The PDK used here is IHP SG13G2 with a modified .lib file: the timing, capacitance and power values were changed, while the .lef, .gds and wire RC files are unchanged. All results below are for the modified .lib, and differ from what the original PDK gives.

<file path="src/rtl/imem_loader.sv">
// Boot loader: assembles a framed little-endian byte stream into 32-bit words and writes instruction memory.
// Latency: write strobe one cycle after a word's 4th byte; done/error one cycle after the final frame byte.
// Backpressure: in_ready is high in every frame-receiving state, low in DONE/ERR and while reset is high.
module imem_loader #(
    parameter int ADDR_W    = 8,
    parameter int BASE_ADDR = 0
) (
    input  logic              clk,
    input  logic              reset,
    input  logic              in_valid,
    input  logic [7:0]        in_data,
    output logic              in_ready,
    input  logic              restart,
    output logic              imem_we,
    output logic [ADDR_W-1:0] imem_addr,
    output logic [31:0]       imem_wdata,
    output logic              core_reset,
    output logic              done,
    output logic              error,
    output logic [1:0]        err_code
);

    typedef enum logic [2:0] {
        S_HDR0,
        S_HDR1,
        S_DATA,
        S_CSUM,
        S_DONE,
        S_ERR
    } state_t;

    localparam logic [ADDR_W-1:0] BASE_A = ADDR_W'(BASE_ADDR);
    // Largest legal word count; compared on 17 bits so a full 16-bit count cannot alias.
    localparam logic [16:0]       CAP    = 17'(1) << ADDR_W;

    state_t            state_q, state_d;
    logic [15:0]       cnt_q, cnt_d;      // word count from the header
    logic [15:0]       idx_q, idx_d;      // index of the word being assembled
    logic [1:0]        lane_q, lane_d;    // byte position within the current word
    logic [23:0]       asm_q, asm_d;      // first three bytes of the current word
    logic [7:0]        csum_q, csum_d;    // running XOR of payload bytes
    logic              we_q, we_d;
    logic [ADDR_W-1:0] addr_q, addr_d;
    logic [31:0]       wdata_q, wdata_d;
    logic [1:0]        ecode_q, ecode_d;

    logic              rx_state;
    logic              accept;
    logic [15:0]       hdr_n;

    assign rx_state   = (state_q == S_HDR0) || (state_q == S_HDR1) ||
                        (state_q == S_DATA) || (state_q == S_CSUM);
    assign in_ready   = rx_state && !reset;
    assign accept     = in_valid && in_ready;
    assign hdr_n      = {in_data, cnt_q[7:0]};

    assign imem_we    = we_q;
    assign imem_addr  = addr_q;
    assign imem_wdata = wdata_q;
    assign core_reset = (state_q != S_DONE);
    assign done       = (state_q == S_DONE);
    assign error      = (state_q == S_ERR);
    assign err_code   = ecode_q;

    // Frame parser: next state, word assembly, checksum and write-port next values.
    always_comb begin
        state_d = state_q;
        cnt_d   = cnt_q;
        idx_d   = idx_q;
        lane_d  = lane_q;
        asm_d   = asm_q;
        csum_d  = csum_q;
        we_d    = 1'b0;
        addr_d  = addr_q;
        wdata_d = wdata_q;
        ecode_d = ecode_q;

        case (state_q)
            S_HDR0: begin
                if (accept) begin
                    cnt_d[7:0] = in_data;
                    state_d    = S_HDR1;
                end
            end
            S_HDR1: begin
                if (accept) begin
                    cnt_d = hdr_n;
                    if ({1'b0, hdr_n} > CAP) begin
                        state_d = S_ERR;
                        ecode_d = 2'b01;
                    end else if (hdr_n == 16'd0) begin
                        state_d = S_CSUM;
                    end else begin
                        state_d = S_DATA;
                    end
                end
            end
            S_DATA: begin
                if (accept) begin
                    csum_d = csum_q ^ in_data;
                    lane_d = lane_q + 2'd1;
                    case (lane_q)
                        2'd0:    asm_d[7:0]   = in_data;
                        2'd1:    asm_d[15:8]  = in_data;
                        2'd2:    asm_d[23:16] = in_data;
                        default: begin
                            // Fourth byte completes the word: register the write.
                            we_d    = 1'b1;
                            wdata_d = {in_data, asm_q};
                            addr_d  = BASE_A + ADDR_W'(idx_q);
                            idx_d   = idx_q + 16'd1;
                            if (idx_q == cnt_q - 16'd1) begin
                                state_d = S_CSUM;
                            end
                        end
                    endcase
                end
            end
            S_CSUM: begin
                if (accept) begin
                    if (in_data == csum_q) begin
                        state_d = S_DONE;
                    end else begin
                        state_d = S_ERR;
                        ecode_d = 2'b10;
                    end
                end
            end
            S_DONE, S_ERR: begin
                if (restart) begin
                    // Re-arm: all per-frame bookkeeping clears on the way into HDR0.
                    state_d = S_HDR0;
                    cnt_d   = '0;
                    idx_d   = '0;
                    lane_d  = '0;
                    asm_d   = '0;
                    csum_d  = '0;
                    addr_d  = BASE_A;
                    ecode_d = 2'b00;
                end
            end
            default: begin
                state_d = S_HDR0;
            end
        endcase
    end

    // State and datapath registers with synchronous reset; memory contents are never touched here.
    always_ff @(posedge clk) begin
        if (reset) begin
            state_q <= S_HDR0;
            cnt_q   <= '0;
            idx_q   <= '0;
            lane_q  <= '0;
            asm_q   <= '0;
            csum_q  <= '0;
            we_q    <= 1'b0;
            addr_q  <= BASE_A;
            wdata_q <= '0;
            ecode_q <= 2'b00;
        end else begin
            state_q <= state_d;
            cnt_q   <= cnt_d;
            idx_q   <= idx_d;
            lane_q  <= lane_d;
            asm_q   <= asm_d;
            csum_q  <= csum_d;
            we_q    <= we_d;
            addr_q  <= addr_d;
            wdata_q <= wdata_d;
            ecode_q <= ecode_d;
        end
    end

endmodule
</file>
<file path="config.mk">
export PLATFORM = ihp-sg13g2
export DESIGN_NAME = imem_loader
export DESIGN_NICKNAME = d
export VERILOG_FILES = /design/src/rtl/imem_loader.sv
export SDC_FILE = /design/constraint.sdc
export NUM_CORES = 1
export LEC_CHECK = 0
export ABC_AREA = 1
export BUFFER_PORTS_ARGS = -buffer_cell sg13g2_buf_2
export CORE_ASPECT_RATIO = 0.75
export CORE_UTILIZATION = 53
export CTS_CLUSTER_SIZE = 7
export DETAILED_ROUTE_END_ITERATION = 10
export GPL_ROUTABILITY_DRIVEN = 0
export LIB_FILES = /design/modified/sg13g2_stdcell_typ_1p20V_25C.lib
export PLACE_DENSITY = 0.8
export SETUP_SLACK_MARGIN = 0.02
export SLEW_MARGIN = 40
export SYNTH_ARGS = -nofsm -noshare
export SYNTH_HDL_FRONTEND = slang
export SYNTH_SLANG_ARGS = --single-unit
export TNS_END_PERCENT = 30
</file>
<file path="constraint.sdc">
create_clock -name clk -period 1 [get_ports clk]
set_input_delay 0.3 -clock clk [delete_from_list [all_inputs] [get_ports clk]]
set_output_delay 0.3 -clock clk [all_outputs]
set_load 0.01 [all_outputs]
</file>
<file path="ihp-sg13g2_excerpts/config.mk">
# From ihp-sg13g2/config.mk (excerpt)
# The design's config.mk overrides what is set with ?=.
export DONT_USE_CELLS += \
sg13g2_lgcp_1 \
sg13g2_sighold \
sg13g2_slgcp_1 \
sg13g2_dfrbp_2
export CORE_MARGIN ?= 17.5
export PLACE_DENSITY ?= 0.65
export MIN_ROUTING_LAYER    ?= Metal2
export MAX_ROUTING_LAYER    ?= Metal5
</file>
<file path="ihp-sg13g2_excerpts/tech.lef">
# From ihp-sg13g2/lef/sg13g2_tech.lef (excerpt)
LAYER Metal2
  TYPE ROUTING ;
  DIRECTION VERTICAL ;
  PITCH 0.48 ;
  WIDTH 0.20 ;
END Metal2
LAYER Metal3
  TYPE ROUTING ;
  DIRECTION HORIZONTAL ;
  PITCH 0.42 ;
  WIDTH 0.20 ;
END Metal3
LAYER Metal4
  TYPE ROUTING ;
  DIRECTION VERTICAL ;
  PITCH 0.48 ;
  WIDTH 0.20 ;
END Metal4
LAYER Metal5
  TYPE ROUTING ;
  DIRECTION HORIZONTAL ;
  PITCH 0.42 ;
  WIDTH 0.20 ;
END Metal5
# From ihp-sg13g2/lef/sg13g2_stdcell.lef (excerpt)
SITE CoreSite
  CLASS CORE ;
  SIZE 0.48 BY 3.78 ;
END CoreSite
</file>
<file path="ihp-sg13g2_excerpts/setRC.tcl">
# From ihp-sg13g2/setRC.tcl (excerpt)
# Resistance in kohm and capacitance in pF, per um of wire. Final timing uses extracted values instead.
set_layer_rc -layer Metal2 -resistance 2.53519E-03 -capacitance 1.69121E-04
set_layer_rc -layer Metal3 -resistance 1.54329E-03 -capacitance 1.82832E-04
set_layer_rc -layer Metal4 -resistance 6.31424E-04 -capacitance 1.66454E-04
set_layer_rc -layer Metal5 -resistance 6.84051E-04 -capacitance 8.57431E-05
set_wire_rc -signal -resistance 2.07259E-03 -capacitance 1.73072E-04
set_wire_rc -clock -resistance 2.48603E-03 -capacitance 1.44812E-04
</file>
<file path="ihp-sg13g2_excerpts/modified/cells.lib">
/* Modified .lib (not the original IHP SG13G2 values) */
/* Excerpt of the modified library that the flow read. It holds, for a selection of cell families,
   the type with the most total area after synthesis of run 1. It also covers part of the worst
   setup path after layout of run 1. Some of that path's arcs have their delay table, with only the
   index points near the path's slews and loads. Of an arc's conditions, only those that set its
   delay on the path are kept. The other tables are samples, cut to their first index points. Other
   cells, attributes and tables are omitted. */
/* /design/modified/sg13g2_stdcell_typ_1p20V_25C.lib (modified) */
library (sg13g2_stdcell_typ_1p20V_25C) {
  delay_model : table_lookup;
  capacitive_load_unit (1,pf);
  leakage_power_unit : "1pW";
  time_unit : "1ns";
  voltage_unit : "1V";
  input_threshold_pct_fall : 50;
  input_threshold_pct_rise : 50;
  nom_voltage : 1.2;
  output_threshold_pct_fall : 50;
  output_threshold_pct_rise : 50;
  slew_lower_threshold_pct_fall : 20;
  slew_lower_threshold_pct_rise : 20;
  slew_upper_threshold_pct_fall : 80;
  slew_upper_threshold_pct_rise : 80;
  power_lut_template (POWER_7x7ds1) {
    variable_1 : input_transition_time;
    variable_2 : total_output_net_capacitance;
  }
  lu_table_template (TIMING_DELAY_7x7ds1) {
    variable_1 : input_net_transition;
    variable_2 : total_output_net_capacitance;
  }
  power_lut_template (passive_POWER_7x1ds1) {
    variable_1 : input_transition_time;
  }
  cell (sg13g2_a21oi_1) {
    area : 9.072;
    cell_leakage_power : 84.713;
    pin (Y) {
      direction : "output";
      function : "!((A1*A2)+B1)";
      max_capacitance : 0.3;
      timing () {
        related_pin : "A1";
        timing_sense : negative_unate;
        timing_type : combinational;
        cell_rise (TIMING_DELAY_7x7ds1) {
          index_1 ("0.0186, 0.0966");
          index_2 ("0.001, 0.0234, 0.039");
          values ( \
            "0.0389355, 0.148323, 0.223051", \
            "0.0602977, 0.175264, 0.250344" \
          );
        }
      }
      internal_power () {
        related_pin : "B1";
        rise_power (POWER_7x7ds1) {
          index_1 ("0.0186, 0.0966");
          index_2 ("0.001, 0.0234, 0.039");
          values ( \
            "0.00110239, 0.00132234, 0.00130205", \
            "0.00107317, 0.00120001, 0.00122361" \
          );
        }
      }
    }
    pin (A1) {
      direction : "input";
      capacitance : 0.00274267;
    }
    pin (A2) {
      direction : "input";
      capacitance : 0.00277504;
    }
    pin (B1) {
      direction : "input";
      capacitance : 0.00261924;
    }
  }
  cell (sg13g2_buf_1) {
    area : 7.2576;
    cell_leakage_power : 109.214;
    pin (X) {
      direction : "output";
      function : "A";
      max_capacitance : 0.3;
      timing () {
        related_pin : "A";
        timing_sense : positive_unate;
        timing_type : combinational;
        cell_fall (TIMING_DELAY_7x7ds1) {
          index_1 ("0.0186, 0.0966, 0.174");
          index_2 ("0.001, 0.0234, 0.039");
          values ( \
            "0.0453205, 0.0927863, 0.122786", \
            "0.0735139, 0.122237, 0.152293", \
            "0.0906621, 0.140579, 0.170729" \
          );
        }
      }
    }
    pin (A) {
      direction : "input";
      capacitance : 0.00205968;
    }
  }
  cell (sg13g2_dfrbpq_1) {
    area : 48.9888;
    cell_leakage_power : 510.516;
    pin (Q) {
      direction : "output";
      function : "IQ";
      max_capacitance : 0.3;
    }
    pin (CLK) {
      direction : "input";
      capacitance : 0.00235423;
      internal_power () {
        rise_power (passive_POWER_7x1ds1) {
          index_1 ("0.0186, 0.0966");
          values ( \
            "0.00695948, 0.00671611" \
          );
        }
      }
    }
    pin (D) {
      direction : "input";
      capacitance : 0.00120668;
    }
    pin (RESET_B) {
      direction : "input";
      capacitance : 0.00432366;
    }
    ff (IQ,IQN) {
      clear : "RESET_B'";
      clocked_on : "CLK";
      next_state : "D";
    }
  }
  cell (sg13g2_dfrbpq_2) {
    area : 50.8032;
    pin (Q) {
      direction : "output";
      function : "IQ";
      max_capacitance : 0.6;
      timing () {
        related_pin : "CLK";
        timing_sense : non_unate;
        timing_type : rising_edge;
        cell_fall (TIMING_DELAY_7x7ds1) {
          index_1 ("0.0186, 0.0966, 0.174");
          index_2 ("0.001, 0.0468, 0.078");
          values ( \
            "0.101746, 0.139793, 0.161179", \
            "0.124668, 0.162671, 0.18408", \
            "0.14011, 0.17811, 0.199522" \
          );
        }
      }
    }
    pin (CLK) {
      direction : "input";
      capacitance : 0.0023622;
    }
    pin (D) {
      direction : "input";
      capacitance : 0.00120979;
    }
    pin (RESET_B) {
      direction : "input";
      capacitance : 0.00436111;
    }
    ff (IQ,IQN) {
      clear : "RESET_B'";
      clocked_on : "CLK";
      next_state : "D";
    }
  }
  cell (sg13g2_inv_1) {
    area : 5.4432;
    cell_leakage_power : 39.692;
    pin (Y) {
      direction : "output";
      function : "!(A)";
      max_capacitance : 0.3;
    }
    pin (A) {
      direction : "input";
      capacitance : 0.0028101;
    }
  }
  cell (sg13g2_inv_2) {
    area : 7.2576;
    pin (Y) {
      direction : "output";
      function : "!(A)";
      max_capacitance : 0.6;
      timing () {
        related_pin : "A";
        timing_sense : negative_unate;
        timing_type : combinational;
        cell_fall (TIMING_DELAY_7x7ds1) {
          index_1 ("0.0186, 0.0966");
          index_2 ("0.001, 0.0468");
          values ( \
            "0.012285, 0.0508835", \
            "0.0242949, 0.0832468" \
          );
        }
      }
    }
    pin (A) {
      direction : "input";
      capacitance : 0.00556138;
    }
  }
  cell (sg13g2_nand2_1) {
    area : 7.2576;
    cell_leakage_power : 56.0595;
    pin (Y) {
      direction : "output";
      function : "!(A*B)";
      max_capacitance : 0.3;
    }
    pin (A) {
      direction : "input";
      capacitance : 0.00277049;
    }
    pin (B) {
      direction : "input";
      capacitance : 0.002859;
    }
  }
  cell (sg13g2_nand4_1) {
    area : 10.8864;
    pin (Y) {
      direction : "output";
      function : "!(A*B*C*D)";
      max_capacitance : 0.3;
      timing () {
        related_pin : "A";
        timing_sense : negative_unate;
        timing_type : combinational;
        cell_fall (TIMING_DELAY_7x7ds1) {
          index_1 ("0.0186, 0.0966");
          index_2 ("0.001, 0.0234");
          values ( \
            "0.0388567, 0.160623", \
            "0.056633, 0.183261" \
          );
        }
      }
    }
    pin (A) {
      direction : "input";
      capacitance : 0.00275619;
    }
    pin (B) {
      direction : "input";
      capacitance : 0.00288993;
    }
    pin (C) {
      direction : "input";
      capacitance : 0.00290791;
    }
    pin (D) {
      direction : "input";
      capacitance : 0.00287937;
    }
  }
  cell (sg13g2_nor2_1) {
    area : 7.2576;
    cell_leakage_power : 56.388;
    pin (Y) {
      direction : "output";
      function : "!(A+B)";
      max_capacitance : 0.3;
    }
    pin (A) {
      direction : "input";
      capacitance : 0.00228051;
    }
    pin (B) {
      direction : "input";
      capacitance : 0.00218929;
    }
  }
  cell (sg13g2_nor2_2) {
    area : 10.8864;
    pin (Y) {
      direction : "output";
      function : "!(A+B)";
      max_capacitance : 0.3;
      timing () {
        related_pin : "A";
        timing_sense : negative_unate;
        timing_type : combinational;
        cell_rise (TIMING_DELAY_7x7ds1) {
          index_1 ("0.0186, 0.0966");
          index_2 ("0.001, 0.0234, 0.039");
          values ( \
            "0.0323036, 0.0870865, 0.124279", \
            "0.051437, 0.112256, 0.150102" \
          );
        }
      }
    }
    pin (A) {
      direction : "input";
      capacitance : 0.00435249;
    }
    pin (B) {
      direction : "input";
      capacitance : 0.00420324;
    }
  }
  cell (sg13g2_o21ai_1) {
    area : 9.072;
    cell_leakage_power : 172.23;
    pin (Y) {
      direction : "output";
      function : "!((A1+A2)*B1)";
      max_capacitance : 0.3;
      timing () {
        related_pin : "A1";
        timing_sense : negative_unate;
        timing_type : combinational;
        cell_rise (TIMING_DELAY_7x7ds1) {
          index_1 ("0.0186, 0.0966, 0.174");
          index_2 ("0.001, 0.0234, 0.039");
          values ( \
            "0.0494627, 0.165484, 0.244928", \
            "0.0705577, 0.189464, 0.269117", \
            "0.0842742, 0.209986, 0.289931" \
          );
        }
      }
      internal_power () {
        related_pin : "B1";
        rise_power (POWER_7x7ds1) {
          index_1 ("0.0186, 0.0966");
          index_2 ("0.001, 0.0234, 0.039");
          values ( \
            "0.000949377, 0.00123727, 0.001233", \
            "0.000863401, 0.00110496, 0.00112681" \
          );
        }
      }
    }
    pin (A1) {
      direction : "input";
      capacitance : 0.00236009;
    }
    pin (A2) {
      direction : "input";
      capacitance : 0.00233842;
    }
    pin (B1) {
      direction : "input";
      capacitance : 0.00224674;
    }
  }
  cell (sg13g2_tiehi) {
    area : 7.2576;
    cell_leakage_power : 37.1623;
    pin (L_HI) {
      direction : "output";
      function : "1";
    }
  }
  cell (sg13g2_xnor2_1) {
    area : 14.5152;
    cell_leakage_power : 128.546;
    pin (Y) {
      direction : "output";
      function : "!(A^B)";
      max_capacitance : 0.3;
      timing () {
        related_pin : "B";
        timing_sense : positive_unate;
        timing_type : combinational;
        when : "A";
        cell_fall (TIMING_DELAY_7x7ds1) {
          index_1 ("0.0186, 0.0966");
          index_2 ("0.001, 0.0234");
          values ( \
            "0.0539549, 0.122393", \
            "0.0779685, 0.148216" \
          );
        }
      }
    }
    pin (A) {
      direction : "input";
      capacitance : 0.00387904;
    }
    pin (B) {
      direction : "input";
      capacitance : 0.00351093;
    }
  }
}
</file>
# results with the modified .lib
Yosys cells after proc, flatten, opt, wreduce, memory -nomap -nowiden
Cells that the tools add are included.
W data, S select, Z words.
{ "word_totals": {"out_inout_bits": 47, "register_bits": 112} }
{ "classes": {"n_eq_ne": 22, "n_reduce_logical": 26, "n_mux": 40, "n_addsub": 3, "order_cmp": 1, "n_bitwise": 5} }
{ "ops": {"columns": ["op", "n"], "rows": [
  ["$mux W16", 4],
  ["$mux W8", 8],
  ["$mux W24", 2],
  ["$pmux W24 S2", 1],
  ["$pmux W8 S2", 3],
  ["$pmux W16 S2", 1],
  ["$mux W3", 8],
  ["$pmux W8 S3", 1],
  ["$reduce_and A4 Y1", 5],
  ["$add A16 B1 Y16 const B", 1],
  ["$eq A16 B16 Y1", 1],
  ["$gt A16 B9 Y1 const B", 1],
  ["$logic_not A16 Y1", 1],
  ["$sub A16 B1 Y16 const B", 1],
  ["$pmux W3 S5", 1],
  ["$ne A2 B2 Y1 const B", 7],
  ["$mux W2", 6],
  ["$ne A2 B1 Y1 const B", 5],
  ["$reduce_and A3 Y1", 3],
  ["$eq A8 B8 Y1", 1],
  ["$xor A8 B8 Y8", 1],
  ["$reduce_and A7 Y1", 1],
  ["$eq A3 B2 Y1 const B", 2],
  ["$eq A3 B3 Y1 const B", 2],
  ["other kinds (19)", 30]
]} }

Logic depth before layout (Yosys ltp)
Gate-level depths: netlist of run 1.
{ "logic_depth": {"word_depth": 8, "depth_mapped": 21} }

Worst setup path before layout of run 1
No wires, ideal clock.
{ "synth_path": {"path_kind": "input to register", "from": "input port reset", "to": "register idx_q[13]", "setup_time_ns": 0.073, "slack_ns": -0.149, "path_stages": 16, "arrival_ns": 1.076, "path_cell_list": "nor2_1 nand2_1 nor2_2 inv_2 nand2_2 nand2_2 nor2_2 nand2_1 nor2_2 nand2_1 nor2_2 nand2_1 nor2_2 nand2_1 o21ai_1 a21oi_1"} }
{ "synth_via": {"elab_chain_len": 5} }
{ "synth_lines": {"columns": ["element", "line_no", "rtl"], "rows": [
  ["from (decl)", "9", "input logic reset,"],
  ["$logic_not A1 Y1", "53", "assign in_ready = rx_state && !reset;"],
  ["$logic_and A1 B1 Y1", "53", null],
  ["$logic_and A1 B1 Y1", "54", "assign accept = in_valid && in_ready;"],
  ["$ne A2 B2 Y1 (no line)", null, null],
  ["$reduce_and A4 Y1 (no line)", null, null],
  ["to (signal assigned)", "164", "idx_q <= idx_d;"],
  ["to (decl)", "38", "logic [15:0] idx_q, idx_d;"]
]} }
Parallel ways exist; a longest one is shown, timed or not.
A chain may end at the register's enable or synchronous reset.

Worst setup path in the final report of run 1
{ "layout_path": {"from": "register cnt_q[1]", "to": "register state_q[2]"} }
{ "layout_via": {"elab_chain_len": 4, "elab_cells_between_ends": 8, "cone_classes": "add/sub (1); order compare (1); eq/ne (2); mux (3); reduce/logical (1)"} }
{ "layout_lines": {"columns": ["element", "line_no", "rtl"], "rows": [
  ["from (decl)", "37", "logic [15:0] cnt_q, cnt_d;"],
  ["from (signal assigned)", "163", "cnt_q <= cnt_d;"],
  ["$sub A16 B1 Y16 or $gt A16 B9 Y1 (tied branches)", "112, 88", null],
  ["$eq A16 B16 Y1 or $mux W3 (tied branches)", "112, 88", null],
  ["$ne A2 B1 Y1 (no line) or $mux W3 (tied branches)", null, null],
  ["$reduce_and A7 Y1 (no line) or $pmux W3 S5 (tied branches)", null, null],
  ["to (signal assigned)", "162", "state_q <= state_d;"],
  ["to (decl)", "36", "state_t state_q, state_d;"]
]} }
Parallel ways exist; a longest one is shown, timed or not. The select of a mux whose other input is x is not followed.

Cells and area after synthesis of run 1, for the excerpt's cell types
{ "synth_cell_usage": {"columns": ["lib_cell", "n", "area_um2"], "rows": [
  ["dfrbpq_1", 112, 5486.7],
  ["o21ai_1", 102, 925.3],
  ["a21oi_1", 83, 753.0],
  ["nand2_1", 88, 638.7],
  ["inv_1", 112, 609.6],
  ["nor2_1", 40, 290.3],
  ["xnor2_1", 16, 232.2],
  ["buf_1", 27, 196.0],
  ["nor2_2", 9, 98.0],
  ["nand4_1", 7, 76.2],
  ["inv_2", 3, 21.8],
  ["tiehi", 1, 7.3],
  ["other types (11)", 67, 693.1],
  ["total", 667, 10028.2]
]} }

Cell delays on the worst setup path of the routed design of run 1
Loads are pin plus wire capacitance. Wire resistance can move a delay away from a plain table lookup.
{ "layout_launch": {"path_kind": "register to register", "launch_clk_at_ns": 0.2415} }
{ "layout_path_arcs": {"columns": ["lib_cell", "pins", "edge_in_out", "input_wire_delay_ns", "input_slew_ns", "fanout", "load_pF", "arc_delay_ns"], "rows": [
  ["dfrbpq_2", "CLK to Q", "rise to fall", 0.0000, 0.0228, 2, 0.0112, 0.1114],
  ["nor2_2", "B to Y", "fall to rise", 0.0002, 0.0187, 2, 0.0087, 0.0447],
  ["nand4_1", "A to Y", "rise to fall", 0.0001, 0.0424, 2, 0.0100, 0.0939],
  ["nor3_2", "C to Y", "fall to rise", 0.0001, 0.0966, 2, 0.0074, 0.0815],
  ["nand4_1", "A to Y", "rise to fall", 0.0001, 0.0752, 4, 0.0161, 0.1361],
  ["buf_1", "A to X", "fall to fall", 0.0001, 0.1404, 1, 0.0042, 0.0903],
  ["buf_1", "A to X", "fall to fall", 0.0000, 0.0235, 1, 0.0045, 0.0545],
  ["xnor2_1", "B to Y", "fall to fall", 0.0000, 0.0205, 1, 0.0045, 0.0652],
  ["xnor2_1", "B to Y", "fall to fall", 0.0000, 0.0362, 1, 0.0035, 0.0669],
  ["nor2_1", "A to Y", "fall to rise", 0.0000, 0.0326, 1, 0.0042, 0.0535],
  ["nand3_1", "A to Y", "rise to fall", 0.0000, 0.0451, 1, 0.0066, 0.0597],
  ["nor2_2", "B to Y", "fall to rise", 0.0001, 0.0540, 1, 0.0089, 0.0546],
  ["nand2_2", "A to Y", "rise to fall", 0.0001, 0.0476, 1, 0.0090, 0.0370],
  ["nand2_2", "A to Y", "fall to rise", 0.0001, 0.0289, 3, 0.0158, 0.0307],
  ["nand2_2", "A to Y", "rise to fall", 0.0001, 0.0334, 2, 0.0111, 0.0372],
  ["nand2_1", "A to Y", "fall to rise", 0.0001, 0.0322, 1, 0.0073, 0.0310],
  ["inv_2", "A to Y", "rise to fall", 0.0000, 0.0297, 1, 0.0051, 0.0177],
  ["nor2_2", "A to Y", "fall to rise", 0.0001, 0.0111, 1, 0.0032, 0.0358]
]} }
{ "layout_capture": {"arrival_ns": 1.3448, "required_ns": 1.1611, "slack_ns": -0.1836} }

# results with the modified .lib
==> out/metrics.cfg, run 1 <==
[global_route]
antenna_found_initial = 0
grt_max_degree = 17
overflow = 0
grt_pass1_vias = 5074
use_metal2 = 0.2322
metal4_usage = 0.001032
grt_pass1_wl_um = 31590
grt-busiest-layer = Metal2
use_metal3 = 0.1391
gr-usage-all-layers = 0.09082

[sta]
worst_pin_slew_ps = 298.2
finalSetupViolations = 3
hold_viol = 0
fin_setup_tns_ps = -362.1
skew_ps = 18.31
slew_violations = 0
fin_crit_sh = 1.184
drv_fanout = 1
slew_headroom = 0.8811
hold_slack_ps = 182.5
setup_ws_ps = -183.7
rsz0062_at_grt = true
clock.fmax_mhz = 844.8
fin_crit_ps = 1184

[cts]
clock_latency_ps = 250
numCtsBuffers = 17
clkSinkCount = 112
cts_hold_buf = 0
clockBufferDepth = 2
clk_pin_slew_worst_paths_ps = 20
cts_tree = built
htreeDepth = 4
root_buffer = buf_8

[route]
wl_um = 19520
ant_nets = 0
route.metal3.wl_um = 8121
drt-metal2-wl_um = 10730
wl_per_cell_um = 20.78
drc_errors = 0
drt_iter0_drc = 245
viasPerCell = 5.286
dr_wl_metal4_um = 664
firstDrtPassIters = 5
vias = 4964

[worst_setup_path]
cpMaxStageDelayCell = nand4_1
cp.arrival_ps = 1340
crit_required_ps = 1160
worstSetupEndpointType = flop
max_stage_delay_ps = 140
crit_fanout = 4
critical_path_buf_inv_count = 3
path_cells = nor2_2, nand4_1, nor3_2, nand4_1, buf_1, buf_1, xnor2_1, xnor2_1, nor2_1, nand3_1, nor2_2, nand2_2, nand2_2, nand2_2, nand2_1, inv_2, nor2_2
worst_setup_path_start_kind = flop
path_class = reg2reg
cp_top_family = simple AND/OR/NAND/NOR gates

[synth]
muxShareOfSynthArea = 0
synth-xor-area-share = 0.03329
synthFlopType = dfrbpq_1
synth-simple-area-share = 0.1637
synth_cell_types = 23
synthesis.area_mm2 = 0.01003
yosysTopAreaCell = dfrbpq_1
synth_comb_area_leader = compound AO/OA/AOI/OAI gates
synth_common_cells = 112 x dfrbpq_1, 112 x inv_1, 102 x o21ai_1, 88 x nand2_1, 83 x a21oi_1
synth_top_cell_area_share = 0.5471
synthTopCellsByArea = dfrbpq_1 55%, o21ai_1 9.2%, a21oi_1 7.5%
yosysWarnings = 1
ys_ff_latch = 112
ys_seq_area_frac = 0.5471
synth-compound-area-share = 0.1712
synth_cells = 667
avgSynthCellArea_um2 = 15.03

[pwr]
p_leak_uw = 0.3210
power_uw = 10510
ir_drop_mv = 21.74
powerDensity_mw_per_mm2 = 805.9

[floorplan]
start_util = 0.5403
placementRows = 31
die_w_um = 193.8
io_pins = 59
die_area_mm2 = 0.02987
nWellTaps = 0
core_region_area_mm2 = 0.01856
die_h_um = 154.1

[finish]
diodes = 0
area_growth_pct = 30.05
utilization = 0.7026
drive_gt1_frac = 0.1576
layout.nets = 953

[hold_path]
hp-class = reg2reg

[run_status]
outcome = complete, but fails checks
violations = fanout limit, setup timing

[placed_design]
placement.io_buffers = 58
hpwl_um = 15530

[run]
max_cap_violations = 0

## layout by cell type, fill, tap and decap left out
cell	n
nor2_2	15
xnor2_1	16
buf_8	10
dfrbpq_2	2
buf_1	84
nor3_2	4
nand2_2	16
a21o_1	3
nor2b_1	12
xor2_1	7
nand4_1	7
buf_16	16
nor4_2	1
tiehi	112
a21oi_1	83
nor3_1	8
buf_4	6
nor4_1	3
inv_2	3
nor2b_2	2
buf_2	73
nand2b_1	3
nand3_1	18
inv_1	112
nor2_1	34
o21ai_1	102
dfrbpq_1	110
nand2_1	77
## final timing paths
check | startpoint | to | slack [ps] | depth (start not counted)
max reg2reg | cnt_q[1]$_SDFFE_PP0P_ | state_q[2]$_SDFFE_PP0P_ | -180 | 17
min | asm_q[20]$_SDFFE_PP0P_ | asm_q[20]$_SDFFE_PP0P_ | 180 | 2
max | cnt_q[1]$_SDFFE_PP0P_ | state_q[2]$_SDFFE_PP0P_ | -180 | 17
min reg2reg | asm_q[20]$_SDFFE_PP0P_ | asm_q[20]$_SDFFE_PP0P_ | 180 | 2
## state kept, by name, summed over array words and instances, names as in the netlist
signal,count
cnt_q,16
asm_q,24
err_code,2
idx_q,16
state_q,3
imem_wdata,32
imem_we,1
csum_q,8
lane_q,2
imem_addr,8
## cell families (layout without fill, tap and decap cells)
logic type / after synthesis / in the layout
AOI/OAI and AO/OA: 188 / 188
xor gates and xnor gates: 23 / 23
buffers and inverters: 143 / 304
DFF: 112 / 112
other: 1 / 112
and+or+nand+nor: 200 / 200
## per-stage QoR
stage | instance area, µm² | setup WS (ps) | cells
6_report | 13040 | -183.7 | 939
5_1_grt | 13040 | -324.6 | 939
4_1_cts | 12950 | -157.6 | 937
3_5_place_dp | 12160 | -206.3 | 917
3_3_place_gp | 12140 | -113.8 | 914
2_1_floorplan | 10860 | -71.74 | 778
## power by group
group / total [µW] / internal (µW) / switching, µW
logic: 3190 / 1090 / 2090
clock network: 2770 / 1640 / 1130
registers: 4550 / 4370 / 179
## tightest hold or removal path, delay by kind of cell (launching register included)
family                 cells  cell delay [ps]
AO/OA/AOI/OAI              1               40
flip-flops                 1              100
buffers and inverters      1               20
## per-layer routing
metal   vias up  part of all wire
Metal1     2668                 -
Metal2     2163              0.55
Metal3      133              0.42
Metal4        0             0.034
Metal5        -                 0
## repair_timing
| action | CTS | global route |
|---|---|---|
| setup buffers | 3 | 2 |
| resized for setup | 8 | 15 |
| pin swaps | 1 | 2 |
| endpoints found under the setup margin | 22 | 28 |
## area by class of cell
class | instances | area (µm²)
Timing Repair Buffer | 172 | 1571
Inverter | 115 | 631.4
Fill cell | 876 | 5519
Sequential cell | 112 | 5490
Multi-Input combinational cell | 411 | 3787
Tie cell | 112 | 812.9
Clock buffer | 17 | 749.3
(Power assumes the default switching activity.)
==> run 2, diff against run 1 <==
==> constraint.sdc (replaced) <==
create_clock -name clk -period 1 [get_ports clk]
set_input_delay 0.05 -clock clk [delete_from_list [all_inputs] [get_ports clk]]
set_output_delay 0.05 -clock clk [all_outputs]
set_load 0.01 [all_outputs]
# results with the modified .lib
==> run 2 against run 1 <==
Compared with the run above: the run still ends with fanout limit, setup timing unresolved; clock power about the same; count of clock-buffer cells in the layout unchanged; sequential cell count unchanged; critical path depth unchanged; worst setup slack better by 23 ps; via count down 0.60%; register-to-register slack better by 20 ps; power up 1.0%; cell count down 2.1%; core utilization down 0.91 points; global-route usage down 0.056 points; critical endpoint is now state_q[0]$_SDFFE_PP0P_; largest cell class unchanged.
==> out/metrics.cfg, run 2 (same netlist as run 1, synthesis figures left out) <==
[run_status]
outcome = complete, but fails checks
violations = fanout limit, setup timing

[worst_setup_path]
path_class = reg2reg
path_cells = nor2_2, nand4_1, nor3_2, nand4_1, buf_4, nor2b_2, buf_1, xnor2_1, xnor2_1, nand3_1, nor2_2, nand2_2, nand2_2, nand2_2, nand2_2, inv_2, nor2_2
cpMaxStageDelayCell = dfrbpq_1
max_stage_delay_ps = 110  ; -30 ps
crit_required_ps = 1160  ; about the same
worst_setup_path_start_kind = flop
crit_fanout = 4  ; unchanged
worstSetupEndpointType = flop
r2r_slack_ps = -160  ; +20 ps
cp.arrival_ps = 1320  ; -20 ps
crit_top_cell = nand2_2

[cts]
clk_pin_slew_worst_paths_ps = 20  ; about the same
clock_latency_ps = 250  ; about the same
clockBufferDepth = 2  ; unchanged
clkSinkCount = 112  ; unchanged
root_buffer = buf_8
htreeDepth = 4  ; unchanged
cts_tree = built
numCtsBuffers = 17  ; unchanged

[pwr]
power.share.switching = 0.3250  ; +0.001430
power_switching_uw = 3452  ; +1.5%
pwr-share-seq = 0.428  ; -0.005
p_leak_uw = 0.3213  ; +0.10%
p_comb_frac = 0.313  ; +0.010
intPower_uw = 7168  ; +0.83%
clkPwrFrac = 0.259  ; -0.005
powerDensity_mw_per_mm2 = 825.0  ; +2.4%
ir_drop_mv = 11.89  ; -45%

[placed_design]
hpwl_um = 15120  ; -2.6%
placement.io_buffers = 58  ; unchanged

[sta]
hold_slack_ps = 16.14  ; -166.4 ps
worst_pin_slew_ps = 287.5  ; -10.69 ps
hold_viol = 0  ; unchanged
fin_crit_sh = 1.161  ; -0.02305
slew_headroom = 0.8853  ; +0.004264
fin_setup_tns_ps = -465.2  ; -103.1 ps
clock.fmax_mhz = 861.6  ; +2.0%
fin_crit_ps = 1161  ; -23.05 ps
finalSetupViolations = 6  ; +3
setup_ws_ps = -160.6  ; +23.05 ps
rsz0062_at_grt = true
skew_ps = 12.42  ; -5.892 ps
slew_violations = 0  ; unchanged
drv_fanout = 1  ; unchanged

[global_route]
overflow = 0  ; unchanged
grt_max_degree = 17  ; unchanged
antenna_found_initial = 0  ; unchanged
grt_pass1_vias = 4997  ; -1.5%
grt_pass1_wl_um = 31260  ; -1.0%
gr-usage-all-layers = 0.09026  ; -0.0005584

[hold_path]
hp-class = in2reg

[floorplan]
die_area_mm2 = 0.02987  ; unchanged
die_h_um = 154.1  ; unchanged
die_w_um = 193.8  ; unchanged
start_util = 0.5403  ; unchanged
placementRows = 31  ; unchanged
core_region_area_mm2 = 0.01856  ; unchanged
nWellTaps = 0  ; unchanged
io_pins = 59  ; unchanged

[route]
wl_per_cell_um = 21.48  ; +3.3%
vias = 4934  ; -0.60%
drc_errors = 0  ; unchanged
viasPerCell = 5.369  ; +1.6%
ant_nets = 0  ; unchanged
drt_iter0_drc = 317  ; +29%
firstDrtPassIters = 4  ; -1
wl_um = 19740  ; +1.1%

[finish]
area_growth_pct = 28.37
largest_reg_flops = 32  ; unchanged
layout_common_cells = 112 x tiehi, 110 x dfrbpq_1, 108 x inv_1
diodes = 0  ; unchanged
final_common_cell = tiehi
layout.nets = 933  ; -2.1%
drive_gt1_frac = 0.1621  ; +0.004518

[run]
max_cap_violations = 0  ; unchanged

[run 2: cell types whose count changed in the layout (fill, tap and decap cells not counted), moves of 2 or more]
cell	change
buf_8	-5
inv_2	+4
buf_2	+7
buf_4	-5
buf_1	-25
nand2_2	-2
dlygate4sd3_1	+8
nand2_1	+2
inv_1	-4
[run 2: timing repair]
item                       CTS  global route
setup endpoints to repair   14            63
hold buffers                 8             0
hold endpoints to repair     9             0
pin swaps                    2             6
setup buffers                6             6
gates resized for setup     16            26
[run 2: through the flow]
step                setup WS (ps)  utilization  cells  power, µW  instance area [µm²]
floorplan                  -32.59            -    778       6489                10830
global placement           -70.76       0.6345    885       7238                11780
detailed placement         -129.9       0.6345    885       7448                11780
CTS                        -116.4       0.6890    916      10480                12790
global route               -303.0       0.6935    919      11300                12870
finish                     -160.6       0.6935    919      10620                12870
[run 2: layout make-up]
type,instances,area [µm²]
fill,900,5688
sequential,112,5490
multi-input combinational,411,3788
timing repair buffer,152,1393
tie,112,812.9
clock buffer,17,749.3
inverter,115,638.7
[run 2: worst paths after layout]
path,to,start,depth (start not counted)
min reg2reg,idx_q[15]$_SDFFE_PP0P_,idx_q[15]$_SDFFE_PP0P_,1
max,state_q[0]$_SDFFE_PP0P_,cnt_q[0]$_SDFFE_PP0P_,17
max reg2reg,state_q[0]$_SDFFE_PP0P_,cnt_q[0]$_SDFFE_PP0P_,17
min,imem_wdata[31]$_SDFFE_PP0P_,in_data[7],3
[run 2: worst max-delay path: cells and delay by family (launching register included)]
family	cells	cell delay [ps]
flops	1	110
xor+xnor	2	140
simple gates	12	660
buf+inv	3	190
[run 2: layer usage]
layer	GRT usage	wire length (µm)	up-vias
Metal4	0.003685	858	5
Metal5	0	36	-
Metal1	-	-	2627
Metal3	0.1369	8115	142
Metal2	0.2298	10730	2160
[run 2: power groups by stage]
stage | Combinational, µW | Sequential, µW | Clock, µW
floorplan | 1960 | 4530 | 0
global placement | 2700 | 4540 | 0
detailed placement | 2880 | 4570 | 0
CTS | 3120 | 4540 | 2820
global route | 3740 | 4580 | 2980
finish | 3320 | 4550 | 2750
